## src/rtl/seg_scan_ctrl.sv

```systemverilog
// seg_scan_ctrl: switch synchroniser/debouncer and digit-scan divider for the
// two-digit seven-segment display path.
//
// Build option: define SEG_SCAN_DEBOUNCE_EN to enable the counting debouncers.
// Without it each switch output is its synchronised input registered once.
module seg_scan_ctrl #(
  parameter int unsigned SCAN_DIV        = 100000,
  parameter int unsigned BLANK_CYCLES    = 2,
  parameter int unsigned DEBOUNCE_CYCLES = 500000
) (
  input  logic clock,
  input  logic reset,
  input  logic switch0_raw,
  input  logic switch1_raw,
  output logic switch0,
  output logic switch1,
  output logic sw_changed,
  output logic scan,
  output logic scan_tick,
  output logic blank
);

  localparam int unsigned PhaseW = $clog2(SCAN_DIV);
  localparam logic [PhaseW-1:0] PhaseLast = PhaseW'(SCAN_DIV - 1);

  // Reject illegal configurations at elaboration time.
  if (SCAN_DIV < 2) begin : g_bad_scan_div
    $error("seg_scan_ctrl: SCAN_DIV must be at least 2");
  end
  if (BLANK_CYCLES >= SCAN_DIV) begin : g_bad_blank
    $error("seg_scan_ctrl: BLANK_CYCLES must be below SCAN_DIV");
  end
  if (DEBOUNCE_CYCLES < 1) begin : g_bad_debounce
    $error("seg_scan_ctrl: DEBOUNCE_CYCLES must be at least 1");
  end

  // Index 0 is switch0, index 1 is switch1.
  logic [1:0] w_raw;
  logic [1:0] r_meta;
  logic [1:0] r_sync;
  logic [1:0] r_sw;
  logic [1:0] w_sw_nxt;
  logic [1:0] w_sw_upd;
  logic       r_sw_changed;

  logic [PhaseW-1:0] r_phase_cnt;
  logic              w_wrap;
  logic              r_scan;
  logic              r_scan_tick;

  assign w_raw = {switch1_raw, switch0_raw};

  // Two-flop synchroniser per raw switch input.
  always_ff @(posedge clock) begin
    if (reset) begin
      r_meta <= 2'b00;
      r_sync <= 2'b00;
    end else begin
      r_meta <= w_raw;
      r_sync <= r_meta;
    end
  end

`ifdef SEG_SCAN_DEBOUNCE_EN
  localparam int unsigned DbW = $clog2(DEBOUNCE_CYCLES + 1);
  localparam logic [DbW-1:0] DbLast = DbW'(DEBOUNCE_CYCLES - 1);

  logic [DbW-1:0] r_db_cnt [2];
  logic [DbW-1:0] w_db_cnt_nxt [2];

  // Debounce decision: a run of DEBOUNCE_CYCLES mismatches moves the output;
  // any matching cycle restarts the run.
  always_comb begin
    w_sw_nxt = r_sw;
    for (int i = 0; i < 2; i++) begin
      w_db_cnt_nxt[i] = r_db_cnt[i];
      if (r_sync[i] == r_sw[i]) begin
        w_db_cnt_nxt[i] = '0;
      end else if (r_db_cnt[i] == DbLast) begin
        w_sw_nxt[i]     = r_sync[i];
        w_db_cnt_nxt[i] = '0;
      end else begin
        w_db_cnt_nxt[i] = r_db_cnt[i] + DbW'(1);
      end
    end
  end

  // Debounce counter state.
  always_ff @(posedge clock) begin
    if (reset) begin
      r_db_cnt[0] <= '0;
      r_db_cnt[1] <= '0;
    end else begin
      r_db_cnt[0] <= w_db_cnt_nxt[0];
      r_db_cnt[1] <= w_db_cnt_nxt[1];
    end
  end
`else
  // No filtering: the output follows the synchronised input one edge later.
  always_comb begin
    w_sw_nxt = r_sync;
  end
`endif

  assign w_sw_upd = w_sw_nxt ^ r_sw;

  // Switch outputs and the registered change pulse (one pulse even when both move).
  always_ff @(posedge clock) begin
    if (reset) begin
      r_sw         <= 2'b00;
      r_sw_changed <= 1'b0;
    end else begin
      r_sw         <= w_sw_nxt;
      r_sw_changed <= |w_sw_upd;
    end
  end

  assign w_wrap = (r_phase_cnt == PhaseLast);

  // Scan divider: count a phase, toggle the digit select and pulse on the wrap edge.
  always_ff @(posedge clock) begin
    if (reset) begin
      r_phase_cnt <= '0;
      r_scan      <= 1'b0;
      r_scan_tick <= 1'b0;
    end else begin
      r_phase_cnt <= w_wrap ? '0 : r_phase_cnt + PhaseW'(1);
      r_scan      <= r_scan ^ w_wrap;
      r_scan_tick <= w_wrap;
    end
  end

  // Blanking window at the start of each phase; absent when BLANK_CYCLES is 0.
  if (BLANK_CYCLES == 0) begin : g_no_blank
    assign blank = 1'b0;
  end else begin : g_blank
    assign blank = (32'(r_phase_cnt) < BLANK_CYCLES);
  end

  assign switch0    = r_sw[0];
  assign switch1    = r_sw[1];
  assign sw_changed = r_sw_changed;
  assign scan       = r_scan;
  assign scan_tick  = r_scan_tick;

endmodule

```

## config.mk

```make
export PLATFORM = asap7
export DESIGN_NAME = seg_scan_ctrl
export DESIGN_NICKNAME = d
export VERILOG_FILES = /design/src/rtl/seg_scan_ctrl.sv
export SDC_FILE = /design/constraint.sdc
export NUM_CORES = 1
export LEC_CHECK = 0
export BUFFER_PORTS_ARGS = -buffer_cell BUFx2_ASAP7_75t_R
export CORE_MARGIN = 1.2
export CORE_UTILIZATION = 58
export CORNER = BC
export CTS_CLUSTER_DIAMETER = 10
export DETAILED_ROUTE_END_ITERATION = 8
export MAX_ROUTING_LAYER = M5
export PLACE_DENSITY = 0.91
export SETUP_SLACK_MARGIN = 30.0
export SYNTH_ARGS = -nofsm -noshare
export SYNTH_HDL_FRONTEND = slang
export SYNTH_SLANG_ARGS = --single-unit
```

## constraint.sdc

```tcl
# times in ps, capacitances in fF
create_clock -name clock -period 220 [get_ports clock]
set_input_delay 44 -clock clock [delete_from_list [all_inputs] [get_ports clock]]
set_output_delay 44 -clock clock [all_outputs]
set_load 2 [all_outputs]
```

==> results of run 1 <==
[report_power, final]
group | leakage, nW | switching (mW) | internal, mW | total (mW)
registers | 4.26 | 0.00247 | 0.181 | 0.184
logic | 7.87 | 0.00939 | 0.0126 | 0.0220
clock network | 0.179 | 0.0554 | 0.0215 | 0.0769
total | 12.3 | 0.0673 | 0.215 | 0.283
[cells by family after synthesis]
family          after synthesis  synth area share [%]
simple gates                 52                 30.43
flops                        26                 47.66
compound gates               15                 11.82
buf+inv                      12                 5.041
xor+xnor                      5                 5.041
[metal layers]
metal  track usage, %  wire [µm]
M6                  -          0
M7                  -          0
M2              12.65         96
M5              2.386          9
M3              10.64        123
M4              1.059         15
[state kept, by name, summed over array words and instances (netlist names)]
register     count
sw_changed       1
r_meta           2
r_sw             2
r_phase_cnt     17
scan_tick        1
scan             1
r_sync           2
[through the flow]
stage          setup slack (ps)  std cells  hold slack (ps)  utilization, %  total power [mW]
3_3_place_gp              20.37        160            32.87           71.30            0.2112
5_1_grt                  -22.80        168            13.39           73.96            0.2891
3_5_place_dp              19.83        160            33.24           71.30            0.2117
4_1_cts                  -17.65        166            14.45           73.21            0.2833
2_1_floorplan             25.13        110            32.73               -            0.2054
6_report                 -18.57        168            14.52           73.96            0.2827
[area by class of cell]
type	instances	share of cell area, %
Timing Repair Buffer	22	9.703
Inverter	8	1.878
Sequential cell	26	40.69
Clock buffer	3	1.174
Multi-Input combinational cell	72	40.53
Clock inverter	1	0.3912
Tap cell	36	5.634
[cells in the mapped netlist (2+ instances only)]
cell      count
OAI21x1       6
OR3x2         3
NOR2x1        7
OR4x1         3
OR2x2         4
OR3x1         5
OR5x1         2
DFFHQNx1     26
NAND2x1       5
OA211x2       4
AND3x1        9
BUFx6f        2
XOR2x2        5
INVx1         8
AND4x1        5
AND2x2        6
[worst min-delay path by stage]
stage,end,cells after the start
floorplan,r_sync[0],1
global placement,r_sync[1],1
detailed placement,r_sync[1],1
CTS,r_meta[0],2
global route,r_meta[0],2
finish,r_meta[0],2
[repair_timing]
action	CTS	global route
setup endpoints to repair	1	12
resized for setup	1	1
pin swaps	3	1
setup buffers	2	2
cloned	0	0
[worst max-delay path: stages (launching register included)]
cell	delay [ps]
DFFHQNx1	44
AND4x1	23
AND4x2	28
AND4x1	23
AND4x2	24
BUFx3	14
==> out/qor.csv, run 1 <==
stage,metric,value,unit
die,die width,7.636,µm
cts,clock slew at reported path FFs,33,ps
detailed_routing,Vias,1022,
global_routing,pin count of the biggest net entering global routing,16,
setup_path,Worst EP required,176,ps
sta,worst-margin pin slew,44.96,ps
min_path,min-delay src,switch0_raw,
pwr,Max VDD drop,0.007598,V
setup_path,Setup crit start,r_phase_cnt[11],
sta,"Slew Viols, Final",0,
logic_synthesis,predominant post-synthesis flop cell,DFFHQNx1,
sta,Slew headroom,85.95,%
pwr,Static Leak,12.31,nW
final_layout,Fill cells,126,
die,area of the core,25.19,µm²
logic_synthesis,Seq cells post-synth,26,
final_layout,# diodes,0,
die,DIE AREA,58.31,µm²
cts,hold buffer count at CTS,0,
place,DP HPWL,180.7,µm
final_layout,Finished Cell Area,18.63,µm²
logic_synthesis,Synth Net Count,114,
detailed_routing,number of DRC markers in iteration 0,27,
pwr,power density cells,15170,nW/µm²
final_layout,share of layout cells above drive strength 1,41.67,%
job,max_cap viols,0,
cts,Bufs on Longest Clock Path,2,
cts,cts bufs inserted,3,
sta,setup TNS,-18.57,ps
sta,RSZ-0062 raised after global routing,true,
detailed_routing,DRT Wirelength,245,µm
detailed_routing,Final ANT Viol Nets,0,
logic_synthesis,synthesized area per cell,0.1446,µm²
logic_synthesis,"Cell Area, Synth",15.91,µm²
setup_path,reg2reg path depth,4,
die,Initial Utilization,63.14,%
detailed_routing,Vias/cell,6.083,
sta,period utilization,108.4,%
setup_path,worst r2r dst,r_phase_cnt[9],
cts,worst skew pair latency,38,ps
cts,CTS tree,built,
logic_synthesis,synth top area cells,"DFFHQNx1, XOR2x2, AND3x1",
final_layout,"commonest cells after routing, fill and taps aside","DFFHQNx1, BUFx3, BUFx2, AND3x1, INVx1",
setup_path,startpoint types,register,
logic_synthesis,post-synth top area cell,DFFHQNx1,
run_status,failing checks,setup timing,
setup_path,CP Max Fanout,2,
final_layout,fin nets,137,
detailed_routing,First-pass DRT Iterations,2,
run_status,status,"complete, but fails checks",
global_routing,total track usage,7.147,%
sta,Final Critical Period,238.6,ps
min_path,Min-Delay Path Class,input pin to register,
place,port bufs,9,
setup_path,r2r setup slk,34,ps
die,Ports,10,
sta,fmax,4192,MHz
sta,endpoints failing setup,1,
sta,skew final,3.704,ps
die,Rows,18,
cts,Root Driver,BUFx2,
setup_path,critical path capture point type,primary output,
sta,final setup margin,-18.57,ps
final_layout,multi-input logic area,7.552,µm²
logic_synthesis,YS warnings,1,
logic_synthesis,Yosys cell types,26,
die,die height,7.636,µm
final_layout,P&R area growth vs syn,17.14,%
cts,clock sinks,26,
setup_path,CP Class,register to primary output,
setup_path,worst reg2reg path startpoint,r_phase_cnt[2],
logic_synthesis,sequential area share after synthesis,47.66,%
setup_path,CP arrival,195,ps
global_routing,vias in the first global route,956,
final_layout,"commonest non-fill, non-tap cell in the layout",DFFHQNx1,
final_layout,Storage cell area,7.582,µm²
logic_synthesis,post-synth top area share,47.66,%
detailed_routing,DRC errors left,0,
place,Placed Area,17.96,µm²
sta,final hold vios,0,
place,Placer Congestion,0.5142,
global_routing,first-pass GRT wire length,424,µm
cts,H-tree levels,1,
detailed_routing,WL per Instance,1.458,µm
logic_synthesis,Async SR Flop Fraction,0,%
logic_synthesis,cell count after synthesis,110,
setup_path,worst setup path end,blank,
global_routing,GRT overflow,0,
Power figures use the tool's default switching activity.
==> inputs of run 2 (changes only) <==
ABC_AREA = 1   (was unset)
CORE_UTILIZATION = 59   (was 58)
PLACE_DENSITY = 0.92   (was 0.91)
==> out/qor.csv, run 2 <==
stage,metric,value,unit,change
die,Rows,20,,+2
logic_synthesis,cell count after synthesis,149,,+35%
detailed_routing,DRC errors left,0,,unchanged
global_routing,pin count of the biggest net entering global routing,17,,+1
die,die width,8.197,µm,+7.3%
final_layout,"commonest cells after routing, fill and taps aside","NOR2x1, BUFx3, DFFHQNx1, INVx1, NAND2x1",,
logic_synthesis,Async SR Flop Fraction,0,%,unchanged
cts,clock slew at reported path FFs,33,ps,about the same
final_layout,# diodes,0,,unchanged
logic_synthesis,sequential area share after synthesis,38.24,%,-9.4 points
final_layout,Final Util,77.26,%,+3.3 points
logic_synthesis,predominant post-synthesis flop cell,DFFHQNx1,,
global_routing,vias in the first global route,1223,,+28%
place,Placed Area,21.21,µm²,+18%
detailed_routing,DRT Wirelength,312,µm,+27%
setup_path,CP arrival,153,ps,-42 ps
detailed_routing,WL per Instance,1.399,µm,-4.1%
logic_synthesis,Adder-Cell Fraction of Synth Area,0,%,unchanged
die,DIE AREA,67.19,µm²,+15%
cts,cts bufs inserted,3,,unchanged
final_layout,fin nets,188,,+37%
logic_synthesis,Synth Net Count,153,,+34%
sta,worst-margin pin slew,40.54,ps,-4.423 ps
place,port bufs,9,,unchanged
global_routing,total track usage,7.928,%,+0.78 points
pwr,power density cells,12260,nW/µm²,-19%
place,Placer Congestion,0.4731,,-8.0%
logic_synthesis,largest family of logic cells by synthesized area,simple AND/OR/NAND/NOR gates,,
final_layout,Fill cells,143,,+13%
sta,skew final,3.511,ps,-0.1932 ps
sta,Slew headroom,87.33,%,+1.4 points
final_layout,Finished Cell Area,23.88,µm²,+28%
cts,worst skew pair latency,37,ps,about the same
cts,Bufs on Longest Clock Path,2,,unchanged
sta,"Slew Viols, Final",0,,unchanged
place,DP HPWL,211.1,µm,+17%
final_layout,Storage cell area,7.640,µm²,+0.77%
sta,fmax,5075,MHz,+21%
logic_synthesis,synth top area cells,"DFFHQNx1, NOR2x1, NAND2x1",,
cts,clock sinks,26,,unchanged
sta,final hold vios,0,,unchanged
logic_synthesis,"Cell Area, Synth",19.83,µm²,+25%
final_layout,max reg flops,17,,unchanged
setup_path,critical path capture point type,primary output,,
die,area of the core,30.91,µm²,+23%
final_layout,P&R area growth vs syn,20.44,%,
logic_synthesis,top-count cell post-synth,NOR2x1,,
cts,Root Driver,BUFx2,,
logic_synthesis,Compound-Gate Fraction of Synth Area,5.809,%,-6.0 points
logic_synthesis,synth cell count leaders,"NOR2x1, DFFHQNx1, INVx1",,
pwr,Final Total Pwr,292.8,µW,+3.6%
detailed_routing,Vias,1207,,+18%
sta,setup TNS,0,ps,+18.57 ps
cts,CTS tree,built,,
global_routing,first-pass GRT wire length,532,µm,+25%
detailed_routing,number of DRC markers in iteration 0,4,,-85%
sta,endpoints failing setup,0,,-1
detailed_routing,Vias/cell,5.413,,-11%
job,max_cap viols,0,,unchanged
cts,H-tree levels,1,,unchanged
pwr,Static Leak,16.65,nW,+35%
logic_synthesis,Yosys cell types,20,,-23%
sta,period utilization,89.57,%,-19 points
logic_synthesis,Seq cells post-synth,26,,unchanged
die,die height,8.197,µm,+7.3%
setup_path,startpoint types,register,,
logic_synthesis,synthesized area per cell,0.1331,µm²,-8.0%
die,Initial Utilization,64.15,%,+1.0 points
setup_path,CP Max Fanout,2,,unchanged
final_layout,Biggest register,r_phase_cnt,,
final_layout,multi-input logic area,10.95,µm²,+45%
logic_synthesis,post-synthesis xor/xnor area fraction,11.32,%,+6.3 points
setup_path,Worst EP required,176,ps,about the same
detailed_routing,First-pass DRT Iterations,2,,unchanged
logic_synthesis,post-synth top area share,38.24,%,-9.4 points
sta,Fin Hold WS,15.15,ps,+0.6299 ps
die,Ports,10,,unchanged
logic_synthesis,YS warnings,1,,unchanged
logic_synthesis,post-synth top area cell,DFFHQNx1,,
final_layout,share of layout cells above drive strength 1,38.80,%,-2.9 points
pwr,Max VDD drop,0.007178,V,-5.5%
logic_synthesis,Simple-Gate Fraction of Synth Area,37.50,%,+7.1 points
min_path,Min-Delay Path Class,input pin to register,,
sta,Final Critical Period,197.0,ps,-41.52 ps
detailed_routing,Final ANT Viol Nets,0,,unchanged
setup_path,CP Class,register to primary output,,
final_layout,"commonest non-fill, non-tap cell in the layout",NOR2x1,,
global_routing,GRT overflow,0,,unchanged
cts,hold buffer count at CTS,0,,unchanged
run_status,status,"finished, final reports clean",,
sta,RSZ-0062 raised after global routing,true,,
==> run 2: cell count changes after synthesis, moves of 5 or more <==
cell,previous run,this run
OR3x1,5,0
NOR2x1,7,33
NAND2x1,5,16
XNOR2x2,0,7
AND3x1,9,3
NAND3x1,0,5
INVx1,8,19
==> run 2: path summary, 6_finish.rpt <==
| check | startpoint | endpoint | slack, ps | cells past startpoint |
|---|---|---|---|---|
| setup / recovery | r_phase_cnt[13] | blank | 23 | 5 |
| hold / removal | switch0_raw | r_meta[0] | 15 | 2 |
| setup reg to reg | r_phase_cnt[3] | r_phase_cnt[15] | 38 | 8 |
| hold reg to reg | r_meta[0] | r_sync[0] | 35 | 1 |
==> run 2: area by class of cell <==
cell class              count  area share, %
clock buffers               4          1.404
well taps                  40          4.884
repair buffers             34          12.09
inverters                  20          3.785
flip-flops and latches     26          31.99
multi-input cells          99          45.85
==> run 2: cell families (layout without fill, tap and decap cells) <==
kind of cell    Yosys count  count (layout)
compound gates           10              10
xor+xnor                 14              14
buf+inv                  24              58
flops                    26              26
simple gates             75              75
==> run 2: what timing repair did <==
action / 4_1_cts / 5_1_grt
hold endpoints to repair: 0 / 0
setup buffers: 19 / 5
endpoints found under the setup margin: 1 / 17
resized for setup: 8 / 1
pin swaps: 3 / 1
==> run 2: worst max-delay path, cell delays in order, from the launching register on <==
cell and delay [ps]:
DFFHQNx1 44, AND2x2 20, NAND2x2 7, INVx2 6
AND4x1 23, BUFx3 14
==> run 2: through the flow <==
step / std cells / setup WS [ps]
after floorplan: 149 / 40.67
after global placement: 195 / 41.15
after detailed placement: 195 / 38.78
after CTS: 218 / 23.86
after global routing: 223 / 17.37
final: 223 / 22.95
==> run 2: report_power, final <==
part	leakage (nW)	internal, mW	switching, mW	total, mW
clock	0.217	0.0297	0.0541	0.0838
sequential	4.44	0.181	0.00370	0.185
combinational	12.0	0.0126	0.0113	0.0239
total	16.7	0.224	0.0692	0.293
==> run 2: metal layers <==
layer / wire (µm) / up-vias / global-route usage, %
M1: - / 519 / -
M6: 0 / 0 / -
M7: 0 / - / -
M4: 10 / 11 / 1.096
M3: 167 / 30 / 13.38
M2: 126 / 647 / 13.20
M5: 7 / 0 / 1.578
==> inputs of run 3 (changes only) <==
CAP_MARGIN = 20   (was unset)
RECOVER_POWER = 100   (was unset)
==> out/qor.csv, run 3 (synthesized netlist as in run 2, its figures left out) <==
stage,metric,value,unit,change
cts,hold buffer count at CTS,0,,unchanged
final_layout,Storage cell area,7.640,µm²,unchanged
sta,"Slew Viols, Final",0,,unchanged
cts,cts bufs inserted,3,,unchanged
setup_path,reg2reg path depth,8,,unchanged
place,DP HPWL,211.1,µm,unchanged
sta,Final Critical Period,197.9,ps,+0.8953 ps
setup_path,crit-path max cell delay,44,ps,about the same
setup_path,worst setup path end,blank,,
detailed_routing,DRC errors left,0,,unchanged
setup_path,CP arrival,154,ps,about the same
global_routing,vias in the first global route,1223,,unchanged
global_routing,pin count of the biggest net entering global routing,17,,unchanged
sta,final hold vios,0,,unchanged
final_layout,multi-input logic area,10.83,µm²,-1.1%
job,max_cap viols,0,,unchanged
detailed_routing,Final ANT Viol Nets,0,,unchanged
die,Ports,10,,unchanged
die,die width,8.197,µm,unchanged
cts,clock sinks,26,,unchanged
pwr,Max VDD drop,0.007170,V,-0.11%
detailed_routing,DRT Wirelength,313,µm,+0.32%
detailed_routing,Vias/cell,5.404,,-0.17%
final_layout,Biggest register,r_phase_cnt,,
detailed_routing,number of DRC markers in iteration 0,3,,-1
final_layout,# diodes,0,,unchanged
place,Setup WS pre-CTS,38.78,ps,unchanged
die,die height,8.197,µm,unchanged
sta,final setup margin,22.06,ps,-0.8953 ps
final_layout,max reg flops,17,,unchanged
cts,Root Driver,BUFx2,,
setup_path,r2r setup slk,26,ps,-11 ps
sta,worst-margin pin slew,43.99,ps,+3.454 ps
final_layout,"commonest non-fill, non-tap cell in the layout",NOR2x1,,
sta,Fin Hold WS,15.14,ps,-0.008100 ps
sta,RSZ-0062 raised after global routing,true,,
cts,clock slew at reported path FFs,33,ps,about the same
final_layout,Final Util,76.75,%,-0.52 points
setup_path,worst r2r dst,r_phase_cnt[15],,
sta,setup TNS,0,ps,unchanged
final_layout,fin nets,188,,unchanged
detailed_routing,First-pass DRT Iterations,2,,unchanged
place,port bufs,9,,unchanged
place,Placer Congestion,0.4731,,unchanged
setup_path,CP Buf/Inv Count,2,,unchanged
cts,Bufs on Longest Clock Path,2,,unchanged
pwr,Static Leak,16.35,nW,-1.8%
setup_path,Top Family by Delay on Critical Path,simple AND/OR/NAND/NOR gates,,
setup_path,Critical Path Stages,5,,unchanged
detailed_routing,WL per Instance,1.404,µm,+0.32%
die,Initial Utilization,64.15,%,unchanged
min_path,Min-Delay Path Class,input pin to register,,
final_layout,Fill cells,147,,+2.8%
global_routing,GRT overflow,0,,unchanged
die,area of the core,30.91,µm²,unchanged
cts,H-tree levels,1,,unchanged
sta,endpoints failing setup,0,,unchanged
setup_path,slowest CP cell,DFFHQNx1,,
min_path,hold depth,2,,unchanged
setup_path,worst reg2reg path startpoint,r_phase_cnt[3],,
die,Rows,20,,unchanged
final_layout,P&R area growth vs syn,19.63,%,
setup_path,critical path capture point type,primary output,,
place,DP Cell Count,195,,unchanged
sta,Slew headroom,86.25,%,-1.1 points
sta,skew final,3.518,ps,+0.007300 ps
setup_path,worst path cell trace,AND2x2 > NAND2x2 > INVx2 > AND4x1 > BUFx2,,
cts,CTS tree,built,,
sta,fmax,5052,MHz,-0.45%
final_layout,Layout Cells excl Fill,223,,unchanged
setup_path,CP Class,register to primary output,,
global_routing,first-pass GRT wire length,532,µm,unchanged
setup_path,Worst EP required,176,ps,about the same
final_layout,share of layout cells above drive strength 1,37.70,%,-1.1 points
final_layout,"commonest cells after routing, fill and taps aside","NOR2x1, DFFHQNx1, BUFx3, INVx1, NAND2x1",,
setup_path,startpoint types,register,,
sta,period utilization,89.97,%,+0.41 points
pwr,power density cells,12320,nW/µm²,+0.46%
setup_path,Setup crit start,r_phase_cnt[13],,
global_routing,total track usage,7.928,%,unchanged
setup_path,CP Max Fanout,2,,unchanged
run_status,status,"finished, final reports clean",,
cts,worst skew pair latency,37,ps,about the same
detailed_routing,Vias,1205,,-0.17%
die,DIE AREA,67.19,µm²,unchanged
## run 3: cell count changes in the layout (fill, tap and decap cells not counted)
cell     change
BUFx3        -3
NAND2x1      +2
BUFx2        +3
NAND2x2      -2
## run 3: worst min path at each step
stage / start / to / slack, ps
after CTS: switch0_raw / r_meta[0] / 15
after global placement: r_meta[0] / r_sync[0] / 33
after global routing: switch0_raw / r_meta[0] / 14
after floorplan: r_meta[0] / r_sync[0] / 33
after detailed placement: r_meta[0] / r_sync[0] / 33
final: switch0_raw / r_meta[0] / 15
## run 3: cell type report
| type | count | area share (%) |
|---|---|---|
| flip-flops and latches | 26 | 32.21 |
| inverters | 20 | 3.811 |
| repair buffers | 34 | 11.99 |
| clock buffers | 4 | 1.414 |
| multi-input cells | 99 | 45.67 |
| well taps | 40 | 4.917 |
## run 3: power by group
group          internal [mW]  switching (mW)
Clock                 0.0297          0.0541
Sequential             0.181         0.00370
Combinational         0.0121          0.0111
Total                  0.223          0.0690
## run 3: stage by stage
step | power, mW | area, µm²
6_report | 0.2921 | 23.72
5_1_grt | 0.2971 | 23.72
4_1_cts | 0.2918 | 23.42
3_5_place_dp | 0.2144 | 21.21
3_3_place_gp | 0.2139 | 21.21
2_1_floorplan | 0.2104 | 19.83
## run 3: layer usage
metal	vias up	global-route usage, %	routed length [µm]	share of wire [%]
M7	-	-	0	0
M6	0	-	0	0
M5	0	1.578	7	2.2
M4	11	1.096	10	3.2
M3	30	13.38	168	54
M2	645	13.20	127	41
M1	519	-	-	-
## run 3: timing repair
item | 4_1_cts | 5_1_grt
hold endpoints to repair | 0 | 0
gates resized for setup | 8 | 1
setup buffers | 19 | 5
pin swaps | 3 | 1
endpoints found under the setup margin | 1 | 17
